`src/rtl/pcie_dllp_pkg.sv`:
```
// Shared definitions for the PCIe DLLP receive checker and its CRC helper:
// CRC constants, receive FSM states and DLLP type codes.
package pcie_dllp_pkg;

    localparam logic [15:0] DLLP_CRC_POLY = 16'h100B;
    localparam logic [15:0] DLLP_CRC_SEED = 16'hFFFF;

    typedef enum logic [1:0] {
        ST_IDLE = 2'd0,
        ST_B1   = 2'd1,
        ST_B2   = 2'd2
    } dllp_rx_state_e;

    localparam logic [7:0] DLLP_TYPE_ACK       = 8'h00;
    localparam logic [7:0] DLLP_TYPE_NAK       = 8'h10;
    localparam logic [7:0] DLLP_TYPE_UPDFC_P   = 8'h80;
    localparam logic [7:0] DLLP_TYPE_UPDFC_NP  = 8'h90;
    localparam logic [7:0] DLLP_TYPE_UPDFC_CPL = 8'hA0;

    function automatic logic [7:0] bit_rev8(input logic [7:0] b);
        logic [7:0] r;
        for (int i = 0; i < 8; i++) begin
            r[i] = b[7-i];
        end
        return r;
    endfunction

endpackage

```
`src/rtl/pcie_dllp_crc16_calc.sv`:
```
// Combinational DLLP CRC-16 over the 4 content bytes; output is the expected
// CRC in wire order (byte 4 in [7:0], byte 5 in [15:8]). Shared with the TX side.
module pcie_dllp_crc16_calc
    import pcie_dllp_pkg::*;
(
    input  logic [31:0] content,
    output logic [15:0] crc_wire
);

    logic [15:0] rem;
    logic [15:0] crc_c;

    // content[i] walks byte 0 first, each byte LSB first, which is wire order
    always_comb begin
        rem = DLLP_CRC_SEED;
        for (int i = 0; i < 32; i++) begin
            if (rem[15] ^ content[i]) begin
                rem = {rem[14:0], 1'b0} ^ DLLP_CRC_POLY;
            end else begin
                rem = {rem[14:0], 1'b0};
            end
        end
    end

    assign crc_c    = ~rem;
    assign crc_wire = {bit_rev8(crc_c[7:0]), bit_rev8(crc_c[15:8])};

endmodule

```
`src/rtl/pcie_dllp_rx_check.sv`:
```
// Receive DLLP checker: assembles three 16-bit beats, verifies the CRC and
// forwards good DLLPs; counts good and bad DLLPs with saturating counters.
module pcie_dllp_rx_check
    import pcie_dllp_pkg::*;
#(
    parameter int CNT_W = 16
) (
    input  logic             clk,
    input  logic             reset,
    input  logic             in_valid,
    input  logic             in_sop,
    input  logic [15:0]      in_data,
    input  logic             clr_cnt,
    output logic             dllp_valid,
    output logic [31:0]      dllp_data,
    output logic [7:0]       dllp_type,
    output logic             crc_err,
    output logic             frame_err,
    output logic [CNT_W-1:0] good_cnt,
    output logic [CNT_W-1:0] bad_cnt
);

    localparam logic [CNT_W-1:0] CNT_MAX = '1;

    function automatic logic [CNT_W-1:0] sat_add(input logic [CNT_W-1:0] cnt,
                                                  input logic [1:0]       inc);
        logic [CNT_W:0] sum;
        sum = {1'b0, cnt} + {{(CNT_W-1){1'b0}}, inc};
        if (sum[CNT_W]) begin
            return CNT_MAX;
        end
        return sum[CNT_W-1:0];
    endfunction

    dllp_rx_state_e state, state_nxt;
    logic           cap_b0, cap_b1, cap_crc, trunc, ferr_nxt;
    logic [15:0]    byte01_p0, byte23_p0;
    logic [31:0]    content_p0;
    logic [15:0]    crc_exp_p0;
    logic           vld_p1, crc_ok_p1;
    logic [31:0]    content_p1;
    logic           good_inc;
    logic [1:0]     bad_inc;

    always_ff @(posedge clk or negedge reset) begin
        if (!reset) begin
            state <= ST_IDLE;
        end else begin
            state <= state_nxt;
        end
    end

    always_comb begin
        state_nxt = state;
        cap_b0    = 1'b0;
        cap_b1    = 1'b0;
        cap_crc   = 1'b0;
        trunc     = 1'b0;
        ferr_nxt  = 1'b0;
        case (state)
            ST_IDLE: begin
                if (in_valid && in_sop) begin
                    cap_b0    = 1'b1;
                    state_nxt = ST_B1;
                end else if (in_valid) begin
                    ferr_nxt = 1'b1;
                end
            end
            ST_B1, ST_B2: begin
                if (in_valid && in_sop) begin
                    // new start restarts assembly; the partial DLLP is counted bad
                    trunc     = 1'b1;
                    ferr_nxt  = 1'b1;
                    cap_b0    = 1'b1;
                    state_nxt = ST_B1;
                end else if (in_valid && (state == ST_B1)) begin
                    cap_b1    = 1'b1;
                    state_nxt = ST_B2;
                end else if (in_valid) begin
                    cap_crc   = 1'b1;
                    state_nxt = ST_IDLE;
                end
            end
            default: state_nxt = ST_IDLE;
        endcase
    end

    // Stage p0: content capture
    always_ff @(posedge clk) begin
        if (cap_b0) byte01_p0 <= in_data;
        if (cap_b1) byte23_p0 <= in_data;
    end

    assign content_p0 = {byte23_p0, byte01_p0};

    pcie_dllp_crc16_calc u_crc (
        .content  (content_p0),
        .crc_wire (crc_exp_p0)
    );

    // Stage p1: CRC compare registered with the CRC beat
    always_ff @(posedge clk or negedge reset) begin
        if (!reset) begin
            vld_p1    <= 1'b0;
            crc_ok_p1 <= 1'b0;
        end else begin
            vld_p1    <= cap_crc;
            crc_ok_p1 <= (crc_exp_p0 == in_data);
        end
    end

    always_ff @(posedge clk) begin
        if (cap_crc) content_p1 <= content_p0;
    end

    assign good_inc = vld_p1 & crc_ok_p1;
    assign bad_inc  = {1'b0, trunc} + {1'b0, vld_p1 & ~crc_ok_p1};

    // Stage p2: output pulses, forwarded DLLP and counters
    always_ff @(posedge clk or negedge reset) begin
        if (!reset) begin
            dllp_valid <= 1'b0;
            crc_err    <= 1'b0;
            frame_err  <= 1'b0;
            dllp_data  <= '0;
            dllp_type  <= '0;
            good_cnt   <= '0;
            bad_cnt    <= '0;
        end else begin
            dllp_valid <= good_inc;
            crc_err    <= vld_p1 & ~crc_ok_p1;
            frame_err  <= ferr_nxt;
            if (good_inc) begin
                dllp_data <= content_p1;
                dllp_type <= content_p1[7:0];
            end
            good_cnt <= clr_cnt ? '0 : sat_add(good_cnt, {1'b0, good_inc});
            bad_cnt  <= clr_cnt ? '0 : sat_add(bad_cnt, bad_inc);
        end
    end

endmodule

```
`config.mk`:
```
export PLATFORM = asap7
export DESIGN_NAME = pcie_dllp_rx_check
export DESIGN_NICKNAME = d
export VERILOG_FILES = /design/src/rtl/pcie_dllp_pkg.sv /design/src/rtl/pcie_dllp_crc16_calc.sv /design/src/rtl/pcie_dllp_rx_check.sv
export SDC_FILE = /design/constraint.sdc
export NUM_CORES = 1
export LEC_CHECK = 0
export ABC_AREA = 0
export BUFFER_PORTS_ARGS = -buffer_cell BUFx2_ASAP7_75t_R
export CORE_ASPECT_RATIO = 0.7
export CORE_MARGIN = 1
export CORE_UTILIZATION = 40
export CORNER = WC
export CTS_BUF_LIST = BUFx2_ASAP7_75t_R
export DETAILED_ROUTE_END_ITERATION = 6
export PLACE_DENSITY = 0.63
export REMOVE_ABC_BUFFERS = 1
export SYNTH_ARGS = -nofsm -noshare
export SYNTH_HDL_FRONTEND = slang
export SYNTH_SLANG_ARGS = --single-unit
export TNS_END_PERCENT = 30
```
`constraint.sdc`:
```
# times in ps, capacitances in fF
create_clock -name clk -period 1040 [get_ports clk]
set_input_delay 156 -clock clk [delete_from_list [all_inputs] [get_ports clk]]
set_output_delay 156 -clock clk [all_outputs]
set_load 3 [all_outputs]
```
# == Yosys cells after proc, flatten, opt, wreduce, memory -nomap -nowiden ==
# Index checks and enable logic that the tools add are counted.
# word_totals
regBits,143
out_inout_bits,75
# classes
n_bitwise,66
muxes,57
reduce_logical,6
n_eq_ne,5
addsub,3
# op_table
cell,count
two-way mux 13 bit,32
NOT 4 bit,31
two-way mux 16 bit,6
XOR 1 bit,28
adder 16 x 1 -> 17 bit,1
adder 16 x 2 -> 17 bit,1
== test 16 bit,1
NOT 16 bit,1
two-way mux 1 bit,13
two-way mux 2 bit,4
!= test 4 bit (second input constant),1
case mux 2 bit (2 select lines),1
OR reduction 3 bit,1
XOR 1 bit (first input constant),3
adder 1 x 1 -> 2 bit,1
AND 1 bit,2
== test 2 x 1 -> 1 bit (second input constant),1
== test 2 bit (second input constant),1
logical AND 1 bit,2
zero test 2 bit,1
!= test 2 bit (second input constant),1
case mux 1 bit (2 select lines),1
AND reduction 2 bit,1
OR reduction 2 bit,1
NOT 1 bit,1

# == Longest topological paths before layout ==
# Gate-level depths: netlist (run 1).
# depth
ltp_word,65
depth_mapped,15

# == By module ==
# A second synthesis (run 1) with hierarchy kept.
# unflattened
cells_unflattened,737
hier_area_um2,107.309
# by_module_without_submodules
module,cells_per_inst,instances,seq_area_each_um2,area_each_um2
pcie_dllp_rx_check,622,1,45.577,88.690
pcie_dllp_crc16_calc,115,1,0.000,18.619

# == Least setup slack after synthesis (run 1) ==
# No wires, ideal clock.
# synth_timing
kind,input to register
startpoint,input port in_valid
endpoint,register bad_cnt[14]
path_slack_ps,158.9
path_buffers,2
setup_ps,35.4
arrival_time_ps,845.7
cell_stages,15
t_required_ps,1004.6
path_cell_list,OA211x2 -> BUFx2 -> BUFx2 -> OA21x2 -> FAx1 -> OR3x1 -> OR3x1 -> OR3x1 -> OR2x2 -> OR3x1 -> OR2x2 -> OR3x1 -> INVx1 -> AO21x1 -> AND3x1
# synth_between
elab_chain_cells,8
# synth_rtl
item,line,rtl
"start, declared",pcie_dllp_rx_check.sv:10,"input logic in_valid,"
logical AND 1 bit *,pcie_dllp_rx_check.sv:70,if (in_valid && in_sop) begin
two-way mux 1 bit *,pcie_dllp_rx_check.sv:70,
two-way mux 1 bit *,pcie_dllp_rx_check.sv:60,case (state)
adder 1 x 1 -> 2 bit *,pcie_dllp_rx_check.sv:117,"assign bad_inc = {1'b0, trunc} + {1'b0, vld_p1 & ~crc_ok_p1};"
adder 16 x 2 -> 17 bit *,pcie_dllp_rx_check.sv:28,"sum = {1'b0, cnt} + {{(CNT_W-1){1'b0}}, inc};"
two-way mux 1 bit,pcie_dllp_rx_check.sv:29,if (sum[CNT_W]) begin
two-way mux 16 bit *,pcie_dllp_rx_check.sv:32,return sum[CNT_W-1:0];
two-way mux 16 bit *,pcie_dllp_rx_check.sv:138,"bad_cnt <= clr_cnt ? '0 : sat_add(bad_cnt, bad_inc);"
"end signal, assigned",pcie_dllp_rx_check.sv:138,
"end, declared",pcie_dllp_rx_check.sv:20,output logic [CNT_W-1:0] bad_cnt
# Every way passes the cells marked *; elsewhere a longest branch is shown, timed or not.
# A chain may end at the register's enable or synchronous reset.

# == Final worst setup path (run 1) ==
# layout_timing
startpoint,register state[1]
endpoint,register bad_cnt[14]
# layout_between
elab_chain_cells,8
# layout_rtl
item,line,rtl
"start, declared",pcie_dllp_rx_check.sv:35,"dllp_rx_state_e state, state_nxt;"
"start signal, assigned",pcie_dllp_rx_check.sv:49,state <= state_nxt;
== test 2 x 1 -> 1 bit or == test 2 bit (tied branches),pcie_dllp_rx_check.sv:60,
OR reduction 2 bit *,pcie_dllp_rx_check.sv:60,
two-way mux 1 bit *,pcie_dllp_rx_check.sv:60,
adder 1 x 1 -> 2 bit *,pcie_dllp_rx_check.sv:117,
adder 16 x 2 -> 17 bit *,pcie_dllp_rx_check.sv:28,
two-way mux 1 bit,pcie_dllp_rx_check.sv:29,
two-way mux 16 bit *,pcie_dllp_rx_check.sv:32,
two-way mux 16 bit *,pcie_dllp_rx_check.sv:138,
# Marks and branches as above.

==> impl_metrics.json, run 1 <==
{
  "switching_share": 0.380,
  "place_congestion": 0.548,
  "dr.first_iter.drc_count": 88,
  "clockRootBuffer": "BUFx2_ASAP7_75t_R",
  "crit_start": "state[1]",
  "post_layout_nonfiller_instances": 956,
  "p_sw_mw": 0.332,
  "cts_hold_buffers": 0,
  "routed_via_density": 6.34,
  "area_delta_synth_final_pct": 12.1,
  "tightest_slew_ps": 246,
  "ir_drop_worst_case_vdd_uv": 6390,
  "drive_above_1_share": 0.399,
  "floorplan.core_area_um2": 256,
  "cts_setup_buffers": 0,
  "rows": 49,
  "part_of_the_yosys_area_used_for_sequential_elements": 0.434,
  "syn_area_per_cell_um2": 0.151,
  "clkSinkCount": 135,
  "start_util": 0.410,
  "max_slew_headroom_at_the_worst_pin": 0.231,
  "timing.critical_path.required_ps": 1140,
  "worstSetupPathType": "register to register",
  "fin_hold_ws_ps": 46.8,
  "grt_pass1_wl_um": 2920,
  "detailroute.wirelength.m4_um": 131,
  "wire_per_inst_um": 1.87,
  "fin_worst_skew_ps": 11.5,
  "timing_max_transition_violations_final": 0,
  "rr_startpoint": "state[1]",
  "maximum_number_of_pins_on_one_net_before_global_route_repair": 65,
  "max-clock-path-buffers": 2,
  "clk_pin_slew_ps": 59,
  "rsz0062_at_grt": "no",
  "drv_cap": 0,
  "outcome": "finished clean",
  "drt_pass1_iterations": 4,
  "post_synth_main_area_contributors": "DFFASRHQNx1_ASAP7_75t_R (26%), DFFHQNx1_ASAP7_75t_R (18%), XNOR2x2_ASAP7_75t_R (13%), AOI21x1_ASAP7_75t_R (6.7%), OA21x2_ASAP7_75t_R (4.9%)",
  "period_share": 0.774,
  "synthesis.instances": 696,
  "pwr_per_cell_area_nw_per_um2": 7440,
  "io_pins": 96,
  "synth.top_cell.area_share": 0.256,
  "wl_m3_um": 778,
  "numCtsBuffers": 17,
  "diodes": 0,
  "postCtsResizedCells": 0,
  "post_synth_instance_area_um2": 105,
  "die_h_um": 15.6,
  "floorplan.die_area_um2": 332,
  "synth.distinct_cells": 27,
  "fmax_mhz": 1240,
  "critPathCaptureType": "register",
  "critical_path_arrival_ps": 905,
  "vias": 6059,
  "globalRouteOverflowTotal": 0,
  "setup_violations_final": 0,
  "power.internal_mw": 0.542,
  "layout_min_cycle_time_ps": 805,
  "dpl.hpwl_um": 1330,
  "wl_um": 1790,
  "worst_skew_pair.late_latency_ps": 130,
  "post-place-cells": 924,
  "track_usage": 0.0689,
  "placement.io_buffers": 95,
  "cts.htree.levels": 4,
  "route.layer.m2.wl_um": 824,
  "setup_total_negative_slack_ps": 0,
  "worst_setup_path_start_kind": "register",
  "synth.ff_latch_count": 135,
  "total_leakage_power_nw": 1320,
  "power_frac_clock": 0.073,
  "pwr-share-seq": 0.165,
  "timing.hold.worst.class": "input port to async pin",
  "share_comb_of_total_power": 0.762,
  "drt_drc_violations_left": 0,
  "dieWidth_um": 21.4,
  "tritoncts_clock_tree": "done",
  "first_global_vias": 5838,
  "top_fanout_value_on_the_critical_path": 6,
  "number_of_hold_violations_in_the_final_report": 0,
  "antenna_left": 0,
  "top_signal_layer_used": "M5",
  "yosysWarnings": 1,
  "finalNetCount": 867,
  "synth_largest_area_cell": "DFFASRHQNx1_ASAP7_75t_R"
}
-- flip-flops by register name, indices dropped and copies added (netlist names) --
name,cells
crc_err,1
content_p1,32
vld_p1,1
dllp_valid,1
frame_err,1
byte01_p0,16
dllp_data,32
bad_cnt,16
crc_ok_p1,1
state,2
good_cnt,16
byte23_p0,16
-- cells in the final DEF (no fill, tap or decap), types with 7 or more instances in the layout --
| cell type | n |
|---|---|
| DFFASRHQNx1_ASAP7_75t_R | 71 |
| AND2x2_ASAP7_75t_R | 34 |
| XOR2x2_ASAP7_75t_R | 28 |
| AO21x1_ASAP7_75t_R | 23 |
| AOI21x1_ASAP7_75t_R | 60 |
| BUFx2_ASAP7_75t_R | 117 |
| DFFHQNx1_ASAP7_75t_R | 64 |
| INVx1_ASAP7_75t_R | 80 |
| OAI21x1_ASAP7_75t_R | 7 |
| TIEHIx1_ASAP7_75t_R | 71 |
| OR3x1_ASAP7_75t_R | 22 |
| XNOR2x1_ASAP7_75t_R | 26 |
| NOR2x1_ASAP7_75t_R | 19 |
| OA21x2_ASAP7_75t_R | 50 |
| NAND2x1_ASAP7_75t_R | 56 |
| XNOR2x2_ASAP7_75t_R | 87 |
-- layer usage --
| layer | global-route usage | vias to the layer above |
|---|---|---|
| M7 | 0 | - |
| M6 | 0 | 0 |
| M5 | 0.0211 | 0 |
| M4 | 0.0253 | 64 |
| M3 | 0.121 | 226 |
| M2 | 0.173 | 3404 |
| M1 | - | 2365 |
-- cells by family (layout without fill, tap and decap cells) --
logic type                 count (synthesis)  in the layout  synth area share
and+or+nand+nor                          150            150             0.129
xor gates and xnor gates                 141            141             0.219
adders and majority gates                  1              1           0.00194
other                                      1             71          0.000417
DFF                                      135            135             0.434
AOI/OAI and AO/OA                        149            149             0.154
buffers and inverters                    119            211            0.0615
-- critical path, stage by stage (launching register included) --
cell and delay, ps:
DFFASRHQNx1_ASAP7_75t_R 123, OA211x2_ASAP7_75t_R 58, OA21x2_ASAP7_75t_R 37, FAx1_ASAP7_75t_R 42, OR3x1_ASAP7_75t_R 72, OR3x1_ASAP7_75t_R 63, OR3x1_ASAP7_75t_R 61, OR2x2_ASAP7_75t_R 48
OR3x1_ASAP7_75t_R 62, OR2x2_ASAP7_75t_R 47, OR3x1_ASAP7_75t_R 61, INVx1_ASAP7_75t_R 30, AO21x1_ASAP7_75t_R 33, AND3x1_ASAP7_75t_R 35
-- per-stage QoR --
stage / total power, mW / cell area [um2] / util / setup slack (ps)
3_5_place_dp: 0.816 / 115 / 0.451 / 189
4_1_cts: 0.879 / 118 / 0.460 / 236
5_1_grt: 0.912 / 118 / 0.460 / 207
6_report: 0.876 / 118 / 0.460 / 235
2_1_floorplan: 0.767 / 105 / - / 142
3_3_place_gp: 0.810 / 115 / 0.451 / 199
-- synthesized netlist by cell type --
cell                     number
NAND2x1_ASAP7_75t_R          56
AND4x2_ASAP7_75t_R            1
DFFHQNx1_ASAP7_75t_R         64
AO21x1_ASAP7_75t_R           23
INVx1_ASAP7_75t_R            78
AOI221x1_ASAP7_75t_R          1
OA21x2_ASAP7_75t_R           50
NOR3x1_ASAP7_75t_R            2
XOR2x2_ASAP7_75t_R           28
NAND3x1_ASAP7_75t_R           2
AND2x2_ASAP7_75t_R           34
AOI21x1_ASAP7_75t_R          60
FAx1_ASAP7_75t_R              1
NOR2x1_ASAP7_75t_R           19
OR2x2_ASAP7_75t_R             5
OA211x2_ASAP7_75t_R           6
TIEHIx1_ASAP7_75t_R           1
AOI211x1_ASAP7_75t_R          2
OAI21x1_ASAP7_75t_R           7
DFFASRHQNx1_ASAP7_75t_R      71
AND3x1_ASAP7_75t_R            4
OR3x1_ASAP7_75t_R            22
OR4x1_ASAP7_75t_R             5
BUFx3_ASAP7_75t_R             4
BUFx2_ASAP7_75t_R            37
XNOR2x2_ASAP7_75t_R          87
XNOR2x1_ASAP7_75t_R          26
-- area by class of cell --
class | instances | area (um2)
fillers | 1308 | 138
tie cells | 71 | 3.11
flip-flops and latches | 135 | 45.6
inverters | 78 | 3.43
clock buffers | 19 | 1.39
clock inverters | 13 | 0.991
repair buffers | 101 | 7.44
multi-input cells | 441 | 52.9
well taps | 98 | 2.86
-- worst paths after layout --
kind	to	slack [ps]	cells past startpoint
max in group asynchronous	dllp_data[26]	780	2
min	good_cnt[9]	47	1
max	bad_cnt[14]	235	13
max reg2reg	bad_cnt[14]	235	13
min in group clk	frame_err	50	2
min reg2reg	content_p1[16]	80	1
-- power groups by stage --
stage	registers [mW]	logic (mW)	clock network [mW]
4_1_cts	0.145	0.669	0.0660
6_report	0.144	0.668	0.0640
2_1_floorplan	0.146	0.621	0
3_3_place_gp	0.148	0.661	0
3_5_place_dp	0.148	0.668	0
5_1_grt	0.146	0.696	0.0697
Power figures use the tool's default switching activity.
==> run 2: changes to the inputs <==
- PLACE_DENSITY: 0.63 -> 0.65
- clock period: 1040 -> 690 ps (I/O delays scaled with it)
==> run 2 against run 1 <==
  * The flow now finishes with violations (negative setup slack)
  * Wire length grew 1.1%
  * Via count grew 5.3%
  * Critical path depth shrank 2
  * Hold slack lost 22 ps
  * Non-clock buffer count grew 72
  * Critical path type unchanged
  * Largest power group unchanged
  * Highest routed layer unchanged
==> impl_metrics.json, run 2 (synthesis gave the netlist of run 1 again) <==
{
  "crit_path_frequent_cell": "XNOR2x1_ASAP7_75t_R",
  "cts.htree.levels": 4,
  "cp_slowest_cell": "DFFHQNx1_ASAP7_75t_R",
  "worst-path-buf-inv": 0,
  "drv_cap": 0,
  "first_global_vias": 5863,
  "clkSinkCount": 135,
  "dpl.hpwl_um": 1370,
  "total_leakage_power_nw": 1410,
  "die_h_um": 15.6,
  "outcome": "finished, violations left",
  "setup_violations_final": 1,
  "tightest_slew_ps": 240,
  "ir_drop_worst_case_vdd_uv": 9200,
  "fin_total_pwr_mw": 1.41,
  "worst_path_dominant_cell_family": "XOR/XNOR gates",
  "rsz0062_at_grt": "yes",
  "clockRootBuffer": "BUFx2_ASAP7_75t_R",
  "pwr_per_cell_area_nw_per_um2": 11500,
  "numCtsBuffers": 17,
  "floorplan.core_area_um2": 256,
  "fmax_mhz": 1430,
  "fin_worst_skew_ps": 12.4,
  "placement.io_buffers": 95,
  "period_share": 1.01,
  "worst_skew_pair.late_latency_ps": 129,
  "wl_um": 1810,
  "critical_path_arrival_ps": 798,
  "grt_pass1_wl_um": 2930,
  "antenna_left": 0,
  "area_delta_synth_final_pct": 17.2,
  "start_util": 0.410,
  "floorplan.die_area_um2": 332,
  "diodes": 0,
  "io_pins": 96,
  "setup_slack_ps": -9.25,
  "routed_via_density": 6.20,
  "timing.hold.worst.class": "input port to async pin",
  "critical-path-max-stage-delay_ps": 118,
  "mostFrequentLayoutCell": "BUFx2_ASAP7_75t_R",
  "worstSetupPathType": "register to register",
  "drive_above_1_share": 0.445,
  "tritoncts_clock_tree": "done",
  "track_usage": 0.0692,
  "timing.critical_path.cells": "XNOR2x2, XNOR2x1, XNOR2x2, XNOR2x1, XNOR2x1, XNOR2x1, XOR2x2, XNOR2x2, OR3x1, AOI221x1, AND4x2",
  "number_of_hold_violations_in_the_final_report": 0,
  "drt_drc_violations_left": 0,
  "layout_min_cycle_time_ps": 699,
  "most_frequent_cells_in_the_layout": "BUFx2_ASAP7_75t_R (181), XNOR2x2_ASAP7_75t_R (87), INVx1_ASAP7_75t_R (80)",
  "wire_per_inst_um": 1.76,
  "failed_checks": "negative setup slack",
  "max_slew_headroom_at_the_worst_pin": 0.252,
  "place_congestion": 0.567,
  "vias": 6378,
  "timing.critical_path.required_ps": 789,
  "max-clock-path-buffers": 2,
  "nFillCells": 1301,
  "clk_pin_slew_ps": 54,
  "maximum_number_of_pins_on_one_net_before_global_route_repair": 65,
  "timing_max_transition_violations_final": 0,
  "largest_registers": "content_p1: 32 flops, dllp_data: 32 flops",
  "dieWidth_um": 21.4,
  "globalRouteOverflowTotal": 0,
  "fin_hold_ws_ps": 24.5,
  "dr.first_iter.drc_count": 74,
  "finalNetCount": 939,
  "worst_setup_path_start_kind": "register",
  "top_fanout_value_on_the_critical_path": 5,
  "critPathCaptureType": "register",
  "rows": 49,
  "drt_pass1_iterations": 3
}
## run 2: cell count changes in the layout (fill, tap and decap cells not counted), sizes merged
| cell | delta |
|---|---|
| INV | -2 |
| BUF | +74 |
## run 2: per-layer routing
metal	global-route usage	wire length, um	part of all wire	vias to the layer above
M7	0	0	0	-
M6	0	0	0	0
M5	0.0195	45	0.025	0
M4	0.0249	141	0.078	58
M3	0.119	795	0.44	266
M2	0.179	823	0.46	3541
M1	-	-	-	2513
## run 2: area by class of cell
| class | count | area, um2 | area share |
|---|---|---|---|
| Multi-Input combinational cell | 441 | 52.9 | 0.430 |
| Clock buffer | 21 | 1.53 | 0.0124 |
| Timing Repair Buffer | 173 | 12.9 | 0.105 |
| Sequential cell | 135 | 45.6 | 0.371 |
| Clock inverter | 11 | 0.700 | 0.00569 |
| Inverter | 78 | 3.43 | 0.0279 |
| Tap cell | 98 | 2.86 | 0.0232 |
| Tie cell | 71 | 3.11 | 0.0253 |
## run 2: repair_timing
item	4_1_cts	5_1_grt
setup buffers	5	3
gates resized for setup	3	0
setup endpoints to repair	4	4
pin swaps	19	5
hold buffers	4	13
endpoints found under the hold margin	4	26
## run 2: metrics by stage
stage / instances / util / setup slack [ps] / TNS [ps] / area (um2)
after floorplan: 725 / - / -172 / -2969 / 105
final: 1028 / 0.481 / -9.25 / -9.25 / 123
after global routing: 1028 / 0.481 / -29.8 / -43.9 / 123
after CTS: 1012 / 0.476 / -8.77 / -8.77 / 122
after detailed placement: 971 / 0.465 / -29.1 / -54.8 / 119
after global placement: 971 / 0.465 / -21.0 / -33.0 / 119
## run 2: worst reg2reg max path, stage delays in order, from the launching register on
cell	delay (ps)
DFFHQNx1_ASAP7_75t_R	118
XNOR2x2_ASAP7_75t_R	60
XNOR2x1_ASAP7_75t_R	33
XNOR2x2_ASAP7_75t_R	76
XNOR2x1_ASAP7_75t_R	48
XNOR2x1_ASAP7_75t_R	44
XNOR2x1_ASAP7_75t_R	52
XOR2x2_ASAP7_75t_R	61
XNOR2x2_ASAP7_75t_R	54
OR3x1_ASAP7_75t_R	47
AOI221x1_ASAP7_75t_R	23
AND4x2_ASAP7_75t_R	54
## run 2: worst paths after layout
kind / start / to / slack, ps / cells after the start
max in group asynchronous: reset / good_cnt[1] / 483 / 3
min in group clk: in_valid / frame_err / 27 / 3
hold reg to reg: content_p1[26] / content_p1[26] / 80 / 1
setup / recovery: byte01_p0[0] / crc_ok_p1 / -9 / 11
hold / removal: reset / good_cnt[7] / 24 / 2
setup reg to reg: byte01_p0[0] / crc_ok_p1 / -9 / 11
## run 2: power breakdown
part	leakage [nW]	total, mW	switching [mW]	internal [mW]
sequential	335	0.214	0.0262	0.187
clock	29.0	0.0916	0.0638	0.0279
combinational	1040	1.10	0.423	0.678
==> run 3: changes to the inputs <==
- PLACE_DENSITY: 0.65 -> 0.63
- SYNTH_HIERARCHICAL: not set -> 1
- SYNTH_MINIMUM_KEEP_SIZE: not set -> 0
- clock period: 690 -> 764 ps (I/O delays scaled with it)
==> run 3 against run 2 <==
  * The run still ends with negative setup slack unresolved
  * Global-route usage rose by 0.39 points
  * Largest cell class unchanged
  * Sequential share of layout area increased by 0.079 points
  * Wire length up 8.9%
  * Clock skew shrank 0.26 ps
  * Cell count increased by 1.2%
  * Area after synthesis is 2.2% higher
  * Fmax is 8.8% lower
  * Hold slack got worse by 7.3 ps
  * Die area rose by 2.0%
  * Register-to-register slack better by 7 ps
==> impl_metrics.json, run 3 <==
{
  "dpl.hpwl_um": 1450,
  "predominant_post_synthesis_flop_cell": "DFFASRHQNx1_ASAP7_75t_R",
  "start_util": 0.407,
  "number_of_hold_violations_in_the_final_report": 0,
  "worst-path-buf-inv": 4,
  "most_frequent_cells_in_the_layout": "BUFx2_ASAP7_75t_R (160), INVx1_ASAP7_75t_R (106), XNOR2x2_ASAP7_75t_R (104)",
  "multi_input_area_um2": 53.4,
  "syn_area_per_cell_um2": 0.146,
  "part_of_the_yosys_area_used_for_sequential_elements": 0.425,
  "die_h_um": 15.7,
  "vias": 6559,
  "rows": 50,
  "timing.reg2reg.setup_slack_ps": -2,
  "diodes": 0,
  "setup_violations_final": 1,
  "critical-path-max-stage-delay_ps": 89,
  "post_synth_main_area_contributors": "DFFASRHQNx1_ASAP7_75t_R (25%), DFFHQNx1_ASAP7_75t_R (17%), XNOR2x2_ASAP7_75t_R (16%), OA21x2_ASAP7_75t_R (8.4%), NAND2x1_ASAP7_75t_R (7.3%)",
  "synth.top_cell.area_share": 0.251,
  "tightest_slew_ps": 245,
  "synth.ff_latch_count": 135,
  "clockRootBuffer": "BUFx2_ASAP7_75t_R",
  "post-place-cells": 1005,
  "nFillCells": 1368,
  "top_fanout_value_on_the_critical_path": 5,
  "timing_max_transition_violations_final": 0,
  "crit_path_frequent_cell": "XNOR2x2_ASAP7_75t_R",
  "synthesis.instances": 737,
  "most_common_cell_in_the_synthesized_netlist": "INVx1_ASAP7_75t_R",
  "drt_drc_violations_left": 0,
  "worst_path_dominant_cell_family": "XOR/XNOR gates",
  "timing.critical_path.cells": "INVx2, XNOR2x1, BUFx3, XNOR2x2, XNOR2x2, XNOR2x1, XNOR2x2, XNOR2x1, XNOR2x2, BUFx3, INVx2, XNOR2x1, XNOR2x2, AND4x1, AND5x1, AND3x1",
  "yosysWarnings": 33,
  "routed_via_density": 6.31,
  "synth.distinct_cells": 32,
  "track_usage": 0.0731,
  "setup_total_negative_slack_ps": -2.49,
  "floorplan.die_area_um2": 339,
  "cp_slowest_cell": "DFFHQNx1_ASAP7_75t_R",
  "drt_pass1_iterations": 4,
  "fmax_mhz": 1300,
  "clk_pin_slew_ps": 55,
  "floorplan.core_area_um2": 264,
  "critical_path_arrival_ps": 864,
  "finalNetCount": 949,
  "outcome": "finished, violations left",
  "worst_setup_path_start_kind": "register",
  "drv_cap": 0,
  "clkSinkCount": 135,
  "tritoncts_clock_tree": "done",
  "dr.first_iter.drc_count": 129,
  "fin_worst_skew_ps": 12.1,
  "async_flop_share": 0.526,
  "cts.htree.levels": 4,
  "critPathCaptureType": "register",
  "first_global_vias": 6098,
  "max_slew_headroom_at_the_worst_pin": 0.234,
  "area_used_by_sequential_logic_in_the_layout_um2": 45.6,
  "antenna_left": 0,
  "final_cell_area_um2": 123,
  "wire_per_inst_um": 1.89,
  "synth_largest_area_cell": "DFFASRHQNx1_ASAP7_75t_R",
  "max-clock-path-buffers": 2,
  "worst_skew_pair.late_latency_ps": 125,
  "mostFrequentLayoutCell": "BUFx2_ASAP7_75t_R",
  "period_share": 1.00,
  "place_area_um2": 120,
  "placement.io_buffers": 95,
  "grt_pass1_wl_um": 3120,
  "largest_registers": "content_p1: 32 flops, dllp_data: 32 flops",
  "area_delta_synth_final_pct": 14.4,
  "place_congestion": 0.563,
  "wl_um": 1970,
  "worstSetupPathType": "register to register",
  "dieWidth_um": 21.6,
  "post_synth_instance_area_um2": 107,
  "maximum_number_of_pins_on_one_net_before_global_route_repair": 66,
  "synthTopCellsByCount": "INVx1_ASAP7_75t_R (109), XNOR2x2_ASAP7_75t_R (104), NAND2x1_ASAP7_75t_R (89)",
  "setup_slack_ps": -2.49,
  "globalRouteOverflowTotal": 0,
  "failed_checks": "negative setup slack",
  "rsz0062_at_grt": "yes",
  "drive_above_1_share": 0.453,
  "timing.critical_path.required_ps": 862,
  "io_pins": 96,
  "final_util": 0.465,
  "post_layout_nonfiller_instances": 1040,
  "layout_min_cycle_time_ps": 766,
  "numCtsBuffers": 17,
  "timing.hold.worst.class": "input port to async pin"
}
run 3: cell type report:
class,count,area share
well taps,100,0.0238
inverters,110,0.0397
multi-input cells,448,0.435
repair buffers,144,0.0867
clock inverters,8,0.00404
tie cells,71,0.0253
clock buffers,24,0.0143
flip-flops and latches,135,0.371
run 3: what timing repair did:
item | 4_1_cts | 5_1_grt
hold buffers | 0 | 0
pin swaps | 10 | 0
gates resized for setup | 6 | 0
setup buffers | 3 | 0
setup endpoints to repair | 1 | 1
hold endpoints to repair | 0 | 0
run 3: worst paths after layout:
kind                                     from       endpoint  cells past startpoint
worst max-delay path             byte01_p0[2]      crc_ok_p1                     16
worst min-delay path                    reset  dllp_data[10]                      1
worst max register to register   byte01_p0[2]      crc_ok_p1                     16
worst min register to register  content_p1[4]   dllp_data[4]                      2
max in group asynchronous               reset        crc_err                      2
min in group clk                  in_data[11]  byte23_p0[11]                      2
run 3: per-layer routing:
| metal | global-route usage | part of all wire | routed length, um |
|---|---|---|---|
| M5 | 0.0227 | 0.035 | 69 |
| M3 | 0.119 | 0.41 | 806 |
| M2 | 0.196 | 0.48 | 937 |
| M4 | 0.0263 | 0.078 | 154 |
| M6 | 0 | 0 | 0 |
| M7 | 0 | 0 | 0 |
run 3: per-stage QoR:
step	hold WS, ps	setup WS (ps)
2_1_floorplan	86.4	-53.2
3_3_place_gp	96.7	-8.63
3_5_place_dp	96.9	-17.8
4_1_cts	13.7	-0.417
5_1_grt	3.60	-21.5
6_report	17.1	-2.49
run 3: kinds of logic after synthesis:
kind of cell,synth area share
AOI/OAI and AO/OA,0.141
xor gates and xnor gates,0.221
and+or+nand+nor,0.133
buffers and inverters,0.0776
other,0.000408
adders and majority gates,0.00190
DFF,0.425
Power of run 3 is left out: the tool's default activity adds up to more than one toggle a clock period on the data nets, which glitch-free logic cannot reach.
